## config.mk

```make
export PLATFORM = ihp-sg13g2
export DESIGN_NAME = mem_port_arbiter_flat
export DESIGN_NICKNAME = d
export VERILOG_FILES = /design/src/rtl/mem_port_arbiter_if.sv /design/src/rtl/mem_port_arbiter.sv /design/src/flat_wrapper.sv
export SDC_FILE = /design/constraint.sdc
export NUM_CORES = 1
export LEC_CHECK = 0
export BUFFER_PORTS_ARGS = -buffer_cell sg13g2_buf_4
export CORE_MARGIN = 30
export CORE_UTILIZATION = 51
export DETAILED_ROUTE_END_ITERATION = 16
export GPL_TIMING_DRIVEN = 0
export PLACE_DENSITY = 0.83
export REMOVE_ABC_BUFFERS = 1
export SYNTH_ARGS = -nofsm -noshare
export SYNTH_HDL_FRONTEND = slang
export SYNTH_SLANG_ARGS = --single-unit
```

## constraint.sdc

```tcl
create_clock -name CLK -period 1.9 [get_ports CLK]
set_input_delay 0 -clock CLK [delete_from_list [all_inputs] [get_ports CLK]]
set_output_delay 0 -clock CLK [all_outputs]
set_load 0.05 [all_outputs]
```

## src/rtl/mem_port_arbiter_if.sv

```systemverilog
// Request/response and memory-side bundle shared by the fetch/data arbiter.
// The slave view belongs to the arbiter; the master view to requesters plus memory.
interface mem_port_arbiter_if #(
    parameter int unsigned ADDR_W = 16,
    parameter int unsigned DATA_W = 32
);
    logic              IF_REQ;
    logic [ADDR_W-1:0] IF_ADDR;
    logic              IF_GNT;
    logic              IF_RVALID;
    logic [DATA_W-1:0] IF_RDATA;

    logic              DM_REQ;
    logic              DM_WE;
    logic [ADDR_W-1:0] DM_ADDR;
    logic [DATA_W-1:0] DM_WDATA;
    logic [1:0]        DM_SIZE;
    logic              DM_GNT;
    logic              DM_RVALID;
    logic [DATA_W-1:0] DM_RDATA;

    logic              MEM_EN;
    logic              MEM_WE;
    logic [ADDR_W-1:0] MEM_ADDR;
    logic [DATA_W-1:0] MEM_WDATA;
    logic [1:0]        MEM_SIZE;
    logic [DATA_W-1:0] MEM_RDATA;

    logic              BUSY;

    modport slave (
        input  IF_REQ, IF_ADDR,
        input  DM_REQ, DM_WE, DM_ADDR, DM_WDATA, DM_SIZE,
        input  MEM_RDATA,
        output IF_GNT, IF_RVALID, IF_RDATA,
        output DM_GNT, DM_RVALID, DM_RDATA,
        output MEM_EN, MEM_WE, MEM_ADDR, MEM_WDATA, MEM_SIZE,
        output BUSY
    );

    modport master (
        output IF_REQ, IF_ADDR,
        output DM_REQ, DM_WE, DM_ADDR, DM_WDATA, DM_SIZE,
        output MEM_RDATA,
        input  IF_GNT, IF_RVALID, IF_RDATA,
        input  DM_GNT, DM_RVALID, DM_RDATA,
        input  MEM_EN, MEM_WE, MEM_ADDR, MEM_WDATA, MEM_SIZE,
        input  BUSY
    );
endinterface

```

## src/rtl/mem_port_arbiter.sv

```systemverilog
// Single-outstanding arbiter sharing one fixed-latency memory port between fetch and data.
// Data wins by default; a saturating starvation count hands the port to a waiting fetch.
module mem_port_arbiter #(
    parameter int unsigned ADDR_W     = 16,
    parameter int unsigned DATA_W     = 32,
    parameter int unsigned MEM_LAT    = 2,
    parameter int unsigned STARVE_MAX = 4
) (
    input  logic               CLK,
    input  logic               RST_N,
    mem_port_arbiter_if.slave  bus
);
    localparam int unsigned CNT_W = (MEM_LAT > 1) ? $clog2(MEM_LAT) : 1;
    localparam int unsigned STV_W = $clog2(STARVE_MAX + 1);
    localparam logic [CNT_W-1:0] CNT_LOAD = CNT_W'(MEM_LAT - 1);
    localparam logic [STV_W-1:0] STV_SAT  = STV_W'(STARVE_MAX);

    typedef enum logic [1:0] {IDLE, WAIT, RESP} state_t;

    state_t            state_q, state_d;
    logic [CNT_W-1:0]  cnt_q, cnt_d;
    logic [STV_W-1:0]  starve_q, starve_d;
    logic              owner_dm_q, owner_dm_d;
    logic              gnt_if_c, gnt_dm_c, capture_c;

    logic [ADDR_W-1:0] addr_q;
    logic [DATA_W-1:0] wdata_q;
    logic [1:0]        size_q;
    logic              we_q;
    logic [ADDR_W-1:0] mem_addr_c;
    logic [DATA_W-1:0] mem_wdata_c;
    logic [1:0]        mem_size_c;
    logic              mem_we_c;

    logic [DATA_W-1:0] if_rdata_q, dm_rdata_q;
    logic              if_rvalid_q, dm_rvalid_q;

    // RESP arbitrates exactly like IDLE so a new grant can overlap the response pulse
    always_comb begin
        state_d    = state_q;
        cnt_d      = cnt_q;
        starve_d   = starve_q;
        owner_dm_d = owner_dm_q;
        gnt_if_c   = 1'b0;
        gnt_dm_c   = 1'b0;
        capture_c  = 1'b0;

        case (state_q)
            WAIT: begin
                if (cnt_q == '0) begin
                    capture_c = 1'b1;
                    state_d   = RESP;
                end else begin
                    cnt_d = cnt_q - CNT_W'(1);
                end
            end
            default: begin
                state_d = IDLE;
                if (RST_N && bus.DM_REQ && ((starve_q < STV_SAT) || !bus.IF_REQ)) begin
                    gnt_dm_c = 1'b1;
                end else if (RST_N && bus.IF_REQ) begin
                    gnt_if_c = 1'b1;
                end
                if (gnt_dm_c || gnt_if_c) begin
                    state_d    = WAIT;
                    cnt_d      = CNT_LOAD;
                    owner_dm_d = gnt_dm_c;
                end
            end
        endcase

        if (!bus.IF_REQ || gnt_if_c) begin
            starve_d = '0;
        end else if (gnt_dm_c && (starve_q != STV_SAT)) begin
            starve_d = starve_q + STV_W'(1);
        end
    end

    // Memory bus follows the granted requester, otherwise replays the last issue
    always_comb begin
        mem_addr_c  = addr_q;
        mem_wdata_c = wdata_q;
        mem_size_c  = size_q;
        mem_we_c    = we_q;
        if (gnt_dm_c) begin
            mem_addr_c  = bus.DM_ADDR;
            mem_wdata_c = bus.DM_WDATA;
            mem_size_c  = bus.DM_SIZE;
            mem_we_c    = bus.DM_WE;
        end else if (gnt_if_c) begin
            mem_addr_c  = bus.IF_ADDR;
            mem_size_c  = 2'd2;
            mem_we_c    = 1'b0;
        end
    end

    always_ff @(posedge CLK or negedge RST_N) begin
        if (!RST_N) begin
            state_q    <= IDLE;
            cnt_q      <= '0;
            starve_q   <= '0;
            owner_dm_q <= 1'b0;
        end else begin
            state_q    <= state_d;
            cnt_q      <= cnt_d;
            starve_q   <= starve_d;
            owner_dm_q <= owner_dm_d;
        end
    end

    always_ff @(posedge CLK or negedge RST_N) begin
        if (!RST_N) begin
            addr_q  <= '0;
            wdata_q <= '0;
            size_q  <= '0;
            we_q    <= 1'b0;
        end else if (gnt_dm_c || gnt_if_c) begin
            addr_q  <= mem_addr_c;
            wdata_q <= mem_wdata_c;
            size_q  <= mem_size_c;
            we_q    <= mem_we_c;
        end
    end

    // Response capture: only the owner's data register moves
    always_ff @(posedge CLK or negedge RST_N) begin
        if (!RST_N) begin
            if_rdata_q  <= '0;
            dm_rdata_q  <= '0;
            if_rvalid_q <= 1'b0;
            dm_rvalid_q <= 1'b0;
        end else begin
            if_rvalid_q <= capture_c && !owner_dm_q;
            dm_rvalid_q <= capture_c && owner_dm_q;
            if (capture_c && owner_dm_q)  dm_rdata_q <= bus.MEM_RDATA;
            if (capture_c && !owner_dm_q) if_rdata_q <= bus.MEM_RDATA;
        end
    end

    assign bus.IF_GNT    = gnt_if_c;
    assign bus.DM_GNT    = gnt_dm_c;
    assign bus.MEM_EN    = gnt_if_c | gnt_dm_c;
    assign bus.MEM_ADDR  = mem_addr_c;
    assign bus.MEM_WDATA = mem_wdata_c;
    assign bus.MEM_SIZE  = mem_size_c;
    assign bus.MEM_WE    = mem_we_c;
    assign bus.IF_RDATA  = if_rdata_q;
    assign bus.DM_RDATA  = dm_rdata_q;
    assign bus.IF_RVALID = if_rvalid_q;
    assign bus.DM_RVALID = dm_rvalid_q;
    assign bus.BUSY      = (state_q != IDLE);
endmodule

```

## src/flat_wrapper.sv

```systemverilog
// flat-port wrapper written by rule: the top's interface ports become plain ports
module mem_port_arbiter_flat 
#(
    parameter int unsigned ADDR_W     = 16,
    parameter int unsigned DATA_W     = 32,
    parameter int unsigned MEM_LAT    = 2,
    parameter int unsigned STARVE_MAX = 4
)
  (CLK, RST_N, bus_IF_REQ, bus_IF_ADDR, bus_DM_REQ, bus_DM_WE, bus_DM_ADDR, bus_DM_WDATA, bus_DM_SIZE, bus_MEM_RDATA, bus_IF_GNT, bus_IF_RVALID, bus_IF_RDATA, bus_DM_GNT, bus_DM_RVALID, bus_DM_RDATA, bus_MEM_EN, bus_MEM_WE, bus_MEM_ADDR, bus_MEM_WDATA, bus_MEM_SIZE, bus_BUSY);
  mem_port_arbiter_if #(.ADDR_W(ADDR_W), .DATA_W(DATA_W)) bus_i ();
  input  logic CLK;
  input  logic RST_N;
  input wire logic [$bits(bus_i.IF_REQ)-1:0] bus_IF_REQ;
  input wire logic [$bits(bus_i.IF_ADDR)-1:0] bus_IF_ADDR;
  input wire logic [$bits(bus_i.DM_REQ)-1:0] bus_DM_REQ;
  input wire logic [$bits(bus_i.DM_WE)-1:0] bus_DM_WE;
  input wire logic [$bits(bus_i.DM_ADDR)-1:0] bus_DM_ADDR;
  input wire logic [$bits(bus_i.DM_WDATA)-1:0] bus_DM_WDATA;
  input wire logic [$bits(bus_i.DM_SIZE)-1:0] bus_DM_SIZE;
  input wire logic [$bits(bus_i.MEM_RDATA)-1:0] bus_MEM_RDATA;
  output wire logic [$bits(bus_i.IF_GNT)-1:0] bus_IF_GNT;
  output wire logic [$bits(bus_i.IF_RVALID)-1:0] bus_IF_RVALID;
  output wire logic [$bits(bus_i.IF_RDATA)-1:0] bus_IF_RDATA;
  output wire logic [$bits(bus_i.DM_GNT)-1:0] bus_DM_GNT;
  output wire logic [$bits(bus_i.DM_RVALID)-1:0] bus_DM_RVALID;
  output wire logic [$bits(bus_i.DM_RDATA)-1:0] bus_DM_RDATA;
  output wire logic [$bits(bus_i.MEM_EN)-1:0] bus_MEM_EN;
  output wire logic [$bits(bus_i.MEM_WE)-1:0] bus_MEM_WE;
  output wire logic [$bits(bus_i.MEM_ADDR)-1:0] bus_MEM_ADDR;
  output wire logic [$bits(bus_i.MEM_WDATA)-1:0] bus_MEM_WDATA;
  output wire logic [$bits(bus_i.MEM_SIZE)-1:0] bus_MEM_SIZE;
  output wire logic [$bits(bus_i.BUSY)-1:0] bus_BUSY;
  assign bus_i.IF_REQ = bus_IF_REQ;
  assign bus_i.IF_ADDR = bus_IF_ADDR;
  assign bus_i.DM_REQ = bus_DM_REQ;
  assign bus_i.DM_WE = bus_DM_WE;
  assign bus_i.DM_ADDR = bus_DM_ADDR;
  assign bus_i.DM_WDATA = bus_DM_WDATA;
  assign bus_i.DM_SIZE = bus_DM_SIZE;
  assign bus_i.MEM_RDATA = bus_MEM_RDATA;
  assign bus_IF_GNT = bus_i.IF_GNT;
  assign bus_IF_RVALID = bus_i.IF_RVALID;
  assign bus_IF_RDATA = bus_i.IF_RDATA;
  assign bus_DM_GNT = bus_i.DM_GNT;
  assign bus_DM_RVALID = bus_i.DM_RVALID;
  assign bus_DM_RDATA = bus_i.DM_RDATA;
  assign bus_MEM_EN = bus_i.MEM_EN;
  assign bus_MEM_WE = bus_i.MEM_WE;
  assign bus_MEM_ADDR = bus_i.MEM_ADDR;
  assign bus_MEM_WDATA = bus_i.MEM_WDATA;
  assign bus_MEM_SIZE = bus_i.MEM_SIZE;
  assign bus_BUSY = bus_i.BUSY;
  mem_port_arbiter #(.ADDR_W(ADDR_W), .DATA_W(DATA_W), .MEM_LAT(MEM_LAT), .STARVE_MAX(STARVE_MAX)) u_core (.CLK(CLK), .RST_N(RST_N), .bus(bus_i));
endmodule
```

==> results of run 1 <==
==> worst max-delay path, stage by stage (launching register included) <==
cell	delay (ps)
dfrbpq_1	190
nand2b_2	120
and2_2	140
nand3_1	90
buf_4	110
inv_8	30
buf_1	150
buf_1	240
mux2_2	230
buf_4	120
==> Yosys cell counts, drive strengths merged <==
cell type / number / area share [%]
nand4: 2 / 0.22
inv: 27 / 1.6
nand2b: 3 / 0.33
buf: 24 / 4.7
and2: 1 / 0.11
and4: 1 / 0.15
a21oi: 3 / 0.27
nor3: 1 / 0.092
o21ai: 40 / 3.7
nand3: 1 / 0.092
mux2: 128 / 24
nor2: 2 / 0.15
nor2b: 1 / 0.092
dfrbpq: 124 / 61
nand2: 9 / 0.66
a22oi: 19 / 2.1
or2: 1 / 0.11
==> flip-flops by register name, indices dropped and copies added (netlist names) <==
name                  cells
u_core.bus.IF_RDATA      32
u_core.state_q            2
u_core.owner_dm_q         1
u_core.bus.DM_RDATA      32
u_core.bus.IF_RVALID      1
u_core.bus.DM_RVALID      1
u_core.size_q             2
u_core.starve_q           3
u_core.addr_q            16
u_core.we_q               1
u_core.cnt_q              1
u_core.wdata_q           32
==> power breakdown <==
part / internal, mW / switching [mW] / total (mW)
sequential: 5.28 / 0.462 / 5.74
clock: 2.50 / 1.02 / 3.52
combinational: 2.60 / 3.45 / 6.06
total: 10.4 / 4.94 / 15.3
==> cell families after synthesis <==
logic type | count (synthesis) | synth area share [%]
AO/OA/AOI/OAI | 62 | 6.02
buffers and inverters | 51 | 6.27
AND/OR/NAND/NOR | 22 | 2.00
flip-flops | 124 | 61.3
multiplexers | 128 | 24.4
==> area by class of cell <==
cell class                      instances  area [um^2]  area share, %
Timing Repair Buffer                  385         5420           33.1
Clock inverter                          4         21.8          0.133
Inverter                               27          160          0.974
Multi-Input combinational cell        212         3210           19.6
Clock buffer                           49         1500           9.18
Sequential cell                       124         6070           37.1
==> worst min-delay path by stage <==
stage	start	endpoint	slack [ps]
floorplan	RST_N	u_core.addr_q[0]	100
global placement	bus_DM_SIZE[0]	u_core.size_q[0]	190
detailed placement	bus_DM_WDATA[5]	u_core.wdata_q[5]	200
CTS	RST_N	u_core.addr_q[9]	120
global route	RST_N	u_core.bus.IF_RDATA[28]	100
finish	RST_N	u_core.bus.IF_RDATA[28]	110
==> stage by stage <==
step	utilization, %	setup TNS [ps]	setup WS (ps)
floorplan	-	-15490	-471
global route	86.8	-67.6	-15.3
detailed placement	69.2	-6840	-299
global placement	67.2	-58840	-1360
finish	86.8	0	125
CTS	86.5	0	10.8
==> metal layers <==
| metal | track usage [%] | part of all wire, % |
|---|---|---|
| Metal2 | 30.8 | 61 |
| Metal5 | 0 | 0 |
| Metal3 | 11.6 | 32 |
| Metal4 | 1.14 | 6.9 |
==> what timing repair did <==
item                                    4_1_cts  5_1_grt
endpoints found under the hold margin       124        0
pin swaps                                     1        1
setup buffers                                 2        3
endpoints found under the setup margin       44       49
resized for setup                             6        8
hold buffers                                104        0
==> impl_metrics.py, run 1 <==
metrics = {
    "yosys": {
        "synth_area_mm2": 0.00990,
        "syn_inst": 387,
        "synth-seq-cells": 124,
        "syn_avg_cell_area_um2": 25.6,
        "yosysUniqueCellTypes": 24,
        "yosys_warnings": 1,
        "yosysSeqAreaShare_pct": 61.3,
    },
    "global_routing": {
        "first_global_vias": 5134,
        "grt_usage_pct": 10.3,
        "grt_antenna_before_repair": 0,
        "grt_overflow": 0,
        "grt_max_degree": 17,
        "grt_pass1_wl_mm": 43.9,
    },
    "place": {
        "place_congestion": 0.551,
        "io_buffers": 223,
        "dp_hpwl_mm": 21.3,
        "placed_cell_area_mm2": 0.0131,
        "placed_cells": 639,
    },
    "finish": {
        "final_layout_size_suffix_gt1_share_pct": 41.7,
        "instances_no_fill": 801,
        "synthToLayoutAreaGrowth_pct": 65.5,
        "mostFrequentLayoutCell": "buf_4",
        "nFillCells": 486,
        "design_area_mm2": 0.0164,
        "layout_common_cells": "227 x buf_4, 124 x dfrbpq_1, 104 x dlygate4sd3_1",
        "fin_nets": 902,
        "antenna_cells": 0,
    },
    "clock_tree": {
        "clock_path_buffers": 3,
        "cts_tree": "built",
        "cts-htree-levels": 5,
        "root_buffer": "buf_8",
        "clk_latency_ps": 370,
        "numCtsBuffers": 49,
        "cts.sinks": 124,
        "clk_pin_slew_ps": 20,
    },
    "die": {
        "ioPinCount": 224,
        "nWellTaps": 0,
        "die_area_mm2": 0.0397,
        "core_mm2": 0.0189,
        "start_util_pct": 52.5,
        "rows": 36,
        "die_y_um": 199,
        "die_width_um": 199,
    },
    "pwr": {
        "total_power_mw": 15.3,
        "power_density_mw_per_mm2": 935,
        "power.leakage_nw": 378,
        "peakVddDrop_v": 0.00606,
    },
    "worst_setup_path": {
        "r2r-end": "u_core.addr_q[7]",
        "cp-endpoint": "bus_MEM_WDATA[20]",
        "r2r_cells": 11,
        "crit_type": "flop to primary output",
        "worstSetupStartpointType": "flop",
        "startpoint": "u_core.state_q[1]",
        "rrSetupSlack_ps": 150,
        "crit_arrival_ps": 1780,
        "cp.required_ps": 1900,
        "reg2reg_from": "u_core.state_q[1]",
        "path_max_fanout": 8,
        "cp-end-kind": "primary output",
    },
    "sta": {
        "setup_violations": 0,
        "fmax_mhz": 563,
        "relSlewSlack_pct": 89.4,
        "fin_crit_sh_pct": 93.4,
        "worstMarginPinSlew_ps": 265,
        "fin_skew_ps": 9.13,
        "hold_slack_ps": 106,
        "drv_fanout": 1,
        "drv_slew": 0,
        "hold_viol": 0,
        "min_period_ps": 1780,
    },
    "drt": {
        "wl_metal2_mm": 19.1,
        "num_vias": 4955,
        "drc": 0,
        "metal4_length_mm": 2.13,
        "via_per_inst": 6.19,
        "drtIter0Drc": 373,
        "metal3_length_mm": 9.87,
        "dr.pass1.iters": 4,
        "wl_mm": 31.1,
        "ant_nets": 0,
        "wl_per_cell_um": 38.8,
    },
    "min_path": {
        "hp-class": "input port to asynchronous set/reset pin",
    },
    "run_status": {
        "failed_checks": "max-fanout violations",
        "status": "finished with violations",
    },
    "run": {
        "maxCapViolCount": 0,
    },
}
No activity file was read; power rests on OpenSTA's default activity.
==> run 2, diff against run 1 <==
Settings changed: ABC_AREA set to 1.
==> run 2 against run 1 <==
Compared with the run above: the flow still finishes with violations (max-fanout violations); combinational power fell by 2%; total power fell by 0.49%; die area rose by 0.12%; global-route usage rose by 1.1 points; synthesized area rose by 0.16%; largest cell class unchanged; largest power group unchanged; highest routed layer is now Metal5.
==> impl_metrics.py, run 2 <==
metrics = {
    "sta": {
        "worstMarginPinSlew_ps": 252,
        "hold_viol": 0,
        "setup_violations": 0,
        "fin_skew_ps": 7.24,
        "drv_fanout": 1,
        "relSlewSlack_pct": 89.9,
        "min_period_ps": 1760,
        "layout_setup_ws_ps": 145,
        "setup_tns_ps": 0,
        "drv_slew": 0,
        "fin_crit_sh_pct": 92.4,
        "fmax_mhz": 570,
    },
    "yosys": {
        "yosysSeqAreaShare_pct": 61.2,
        "yosysTopAreaCell": "dfrbpq_1",
        "syn_inst": 494,
        "synthFlopType": "dfrbpq_1",
        "yosys_warnings": 1,
        "synth_area_leaders": "dfrbpq_1 61%, mux2_1 12%, nand2_1 9.1%",
        "synth_area_mm2": 0.00992,
        "yosysUniqueCellTypes": 20,
        "synth-seq-cells": 124,
        "synth_top_cells_by_count": "124 x dfrbpq_1, 124 x nand2_1, 70 x o21ai_1",
        "syn_avg_cell_area_um2": 20.1,
        "synth_top_area_share_pct": 61.2,
    },
    "drt": {
        "via_per_inst": 6.18,
        "wl_mm": 34.5,
        "drtIter0Drc": 478,
        "dr.pass1.iters": 5,
        "wl_per_cell_um": 38.0,
        "ant_nets": 0,
        "num_vias": 5622,
        "drc": 0,
    },
    "global_routing": {
        "grt_max_degree": 17,
        "first_global_vias": 5817,
        "grt_usage_pct": 11.4,
        "grt_antenna_before_repair": 0,
        "grt_overflow": 0,
        "grt_pass1_wl_mm": 49.2,
    },
    "die": {
        "start_util_pct": 52.4,
        "nWellTaps": 0,
        "rows": 36,
        "die_area_mm2": 0.0398,
        "ioPinCount": 224,
        "die_width_um": 199,
        "die_y_um": 199,
        "core_mm2": 0.0189,
    },
    "run": {
        "maxCapViolCount": 0,
    },
    "worst_setup_path": {
        "cp-end-kind": "flop",
        "path_max_fanout": 8,
        "r2r_cells": 11,
        "crit_type": "flop to flop",
        "cp.required_ps": 2140,
        "crit_arrival_ps": 1990,
        "worstSetupStartpointType": "flop",
    },
    "finish": {
        "design_area_mm2": 0.0164,
        "mostFrequentLayoutCell": "buf_4",
        "synthToLayoutAreaGrowth_pct": 64.8,
        "nFillCells": 499,
        "fin_nets": 1010,
        "fin_util_pct": 86.3,
        "final_layout_size_suffix_gt1_share_pct": 31.8,
        "layout_common_cells": "226 x buf_4, 124 x nand2_1, 124 x dfrbpq_1",
        "antenna_cells": 0,
    },
    "min_path": {
        "hp-class": "input port to asynchronous set/reset pin",
    },
    "pwr": {
        "power.leakage_nw": 381,
        "power_density_mw_per_mm2": 932,
        "peakVddDrop_v": 0.00958,
    },
    "clock_tree": {
        "cts.sinks": 124,
        "clock_path_buffers": 3,
        "numCtsBuffers": 49,
        "cts-htree-levels": 5,
        "clk_pin_slew_ps": 30,
        "clk_latency_ps": 360,
        "root_buffer": "buf_8",
        "cts_tree": "built",
    },
    "run_status": {
        "failed_checks": "max-fanout violations",
        "status": "finished with violations",
    },
    "place": {
        "io_buffers": 223,
        "placed_cell_area_mm2": 0.0131,
        "dp_hpwl_mm": 21.3,
        "place_congestion": 0.589,
        "pre_cts_slack_ps": -191,
    },
}
run 2: cell types whose count changed after synthesis, sizes merged, moves of 2 or more:
cell | previous run | this run
nand4 | 2 | 0
o21ai | 40 | 70
inv | 27 | 48
nand2 | 9 | 128
buf | 24 | 28
mux2 | 128 | 64
nand3 | 1 | 4
nand3b | 0 | 2
run 2: path summary, 6_finish.rpt:
path | start | end | slack, ps
max | u_core.state_q[1] | u_core.addr_q[6] | 140
min | RST_N | u_core.starve_q[0] | 40
max reg2reg | u_core.state_q[1] | u_core.addr_q[6] | 140
min reg2reg | u_core.cnt_q | u_core.state_q[1] | 280
max in group asynchronous | RST_N | u_core.wdata_q[29] | 1150
min in group CLK | bus_DM_WDATA[12] | u_core.wdata_q[12] | 220
run 2: timing repair:
action | 4_1_cts | 5_1_grt
hold endpoints to repair | 121 | 0
hold buffers | 102 | 0
setup buffers | 1 | 0
resized for setup | 5 | 7
setup endpoints to repair | 25 | 24
run 2: layout make-up:
type / count / area (um^2) / area share [%]
clock inverter: 4 / 21.8 / 0.133
timing repair buffer: 390 / 5410 / 33.1
sequential: 124 / 6070 / 37.2
inverter: 48 / 274 / 1.68
clock buffer: 49 / 1500 / 9.20
multi-input combinational: 294 / 3070 / 18.8
run 2: metrics by stage:
step	hold WS (ps)	cells	power, mW
2_1_floorplan	97.0	466	8.99
3_3_place_gp	184	689	11.1
3_5_place_dp	191	753	11.2
4_1_cts	33.4	909	15.0
5_1_grt	24.1	909	15.7
6_report	38.0	909	15.2
run 2: logic make-up (layout without fill, tap and decap cells):
group	Yosys count	count (layout)	synth area share, %
flops	124	124	61.2
mux	64	64	11.7
buf+inv	76	491	7.81
simple gates	140	140	10.7
compound gates	90	90	8.55
run 2: critical path, stage by stage, from the launching register on:
cell and delay (ps):
dfrbpq_1 200, inv_4 40, nand2_2 60, nand3_1 110
buf_2 150, buf_2 150, inv_2 30, buf_1 150
buf_4 170, a22oi_1 110, dlygate4sd3_1 430, nand2_1 40
run 2: power breakdown:
group / internal, mW / switching [mW]
registers: 5.27 / 0.480
clock network: 2.50 / 1.06
logic: 2.20 / 3.74
run 2: layer usage:
layer / vias up / GRT usage [%] / wire, um
Metal5: - / 0 / 4
Metal4: 2 / 0.613 / 2050
Metal3: 279 / 16.9 / 14700
Metal2: 2780 / 29.5 / 17800
Metal1: 2561 / - / -
==> run 3, diff against run 2 <==
Settings changed: BUFFER_PORTS_ARGS -buffer_cell sg13g2_buf_4 to -buffer_cell sg13g2_buf_1, CAP_MARGIN set to 40, CORE_UTILIZATION 51 to 50, PLACE_DENSITY 0.83 to 0.82.
Clock period 1.9 ns to 1.8 ns, I/O delays scaled along.
==> run 3 against run 2 <==
Compared with the run above: the flow still finishes with violations (max-fanout violations); flip-flop and latch count unchanged; critical path type is now flop to primary output; worst hold slack got worse by 5.8 ps; combinational power down 12%; largest power group is now sequential cells; largest cell class unchanged; critical path depth unchanged.
==> impl_metrics.py, run 3 (synthesized netlist as in run 2, its figures left out) <==
metrics = {
    "run_status": {
        "status": "finished with violations",
        "failed_checks": "max-fanout violations",
    },
    "worst_setup_path": {
        "cp.required_ps": 1800,
        "worstSetupStartpointType": "flop",
        "crit_arrival_ps": 1710,
        "path_buf_inv": 7,
        "slowest_stage": "dfrbpq_1",
        "crit_type": "flop to primary output",
        "crit_top_cell": "buf_4",
        "path_cells": "inv_4 > nand2_2 > nand3_1 > buf_2 > buf_2 > inv_2 > buf_4 > buf_4 > nand2_1 > o21ai_1 > buf_4",
        "cp-end-kind": "primary output",
        "critPathTopFamily": "buffers and inverters",
        "slowest_delay_ps": 190,
        "path_max_fanout": 8,
    },
    "sta": {
        "drv_fanout": 1,
        "fmax_mhz": 585,
        "setup_violations": 0,
        "drv_slew": 0,
        "worstMarginPinSlew_ps": 273,
        "min_period_ps": 1710,
        "hold_slack_ps": 32.3,
        "setup_tns_ps": 0,
        "fin_skew_ps": 11.8,
        "fin_crit_sh_pct": 94.9,
        "relSlewSlack_pct": 89.1,
        "hold_viol": 0,
    },
    "drt": {
        "drtIter0Drc": 418,
        "num_vias": 5469,
        "wl_per_cell_um": 34.3,
        "wl_mm": 31.1,
        "ant_nets": 0,
        "via_per_inst": 6.03,
        "dr.pass1.iters": 5,
        "drc": 0,
    },
    "clock_tree": {
        "cts-htree-levels": 5,
        "clock_path_buffers": 3,
        "clk_pin_slew_ps": 20,
        "root_buffer": "buf_8",
        "clk_latency_ps": 370,
        "cts_tree": "built",
        "cts.sinks": 124,
        "numCtsBuffers": 49,
    },
    "pwr": {
        "power.leakage_nw": 471,
        "peakVddDrop_v": 0.0175,
        "power_density_mw_per_mm2": 1010,
        "total_power_mw": 15.0,
    },
    "die": {
        "die_width_um": 201,
        "rows": 37,
        "die_area_mm2": 0.0403,
        "die_y_um": 201,
        "start_util_pct": 50.6,
        "core_mm2": 0.0196,
        "nWellTaps": 0,
        "ioPinCount": 224,
    },
    "global_routing": {
        "grt_overflow": 0,
        "grt_usage_pct": 10.0,
        "grt_antenna_before_repair": 0,
        "first_global_vias": 5510,
        "grt_pass1_wl_mm": 44.3,
        "grt_max_degree": 17,
    },
    "min_path": {
        "hp-class": "input port to asynchronous set/reset pin",
    },
    "finish": {
        "layout_common_cells": "249 x buf_1, 124 x nand2_1, 124 x dfrbpq_1",
        "fin_nets": 1008,
        "synthToLayoutAreaGrowth_pct": 49.0,
        "instances_no_fill": 907,
        "antenna_cells": 0,
        "design_area_mm2": 0.0148,
        "mostFrequentLayoutCell": "buf_1",
        "final_layout_size_suffix_gt1_share_pct": 10.5,
    },
    "place": {
        "dp_hpwl_mm": 20.1,
        "placed_cells": 754,
        "placed_cell_area_mm2": 0.0115,
        "place_congestion": 0.582,
        "io_buffers": 223,
    },
    "run": {
        "maxCapViolCount": 0,
    },
}
-- run 3: changes by cell type in the layout (fill, tap and decap cells not counted), sizes merged --
| cell | previous run | this run |
|---|---|---|
| buf | 337 | 336 |
| dlygate4sd3 | 102 | 101 |
-- run 3: routing by layer --
layer	GRT usage [%]	part of all wire [%]	wire (um)	up-vias
Metal4	1.01	5.8	1800	2
Metal5	0	0.0064	2	-
Metal1	-	-	-	2550
Metal2	26.3	53	16500	2665
Metal3	14.3	41	12800	252
-- run 3: per-stage QoR --
step,utilization [%],setup slack (ps)
floorplan,-,-1960
global placement,56.3,-4830
detailed placement,58.7,-338
CTS,75.1,13.2
global route,75.4,-47.7
finish,75.4,91.4
-- run 3: final timing paths --
path	cells past startpoint	to	start	slack (ps)
hold reg to reg	1	u_core.state_q[1]	u_core.cnt_q	260
max in group asynchronous	4	u_core.wdata_q[20]	RST_N	1160
setup reg to reg	11	u_core.addr_q[7]	u_core.state_q[1]	130
hold / removal	2	u_core.starve_q[2]	RST_N	30
setup / recovery	11	bus_MEM_SIZE[0]	u_core.state_q[1]	90
min in group CLK	4	u_core.bus.IF_RDATA[20]	bus_MEM_RDATA[20]	200
-- run 3: cell type report --
type | instances | area (um^2)
fill | 670 | 4820
timing repair buffer | 388 | 3830
clock inverter | 4 | 21.8
multi-input combinational | 294 | 3070
sequential | 124 | 6070
inverter | 48 | 274
clock buffer | 49 | 1500
-- run 3: worst reg2reg max path, stage by stage, from the launching register on --
cell           delay (ps)
dfrbpq_1              190
inv_4                  30
nand2_2                50
nand3_1               130
buf_2                 140
buf_2                 120
inv_2                  60
buf_4                 120
buf_4                 130
a22oi_1               110
dlygate4sd3_1         420
nand2_1                30
-- run 3: power by group --
| group | switching [mW] | total (mW) | internal, mW |
|---|---|---|---|
| clock network | 1.09 | 3.72 | 2.64 |
| logic | 3.75 | 5.25 | 1.50 |
| registers | 0.444 | 6.00 | 5.56 |
| total | 5.28 | 15.0 | 9.70 |
-- run 3: timing repair --
item                                    CTS  global route
pin swaps                                 0             1
hold buffers                            101             0
hold endpoints to repair                119             0
gates resized for setup                  25            19
setup buffers                             0             0
endpoints found under the setup margin   39            40
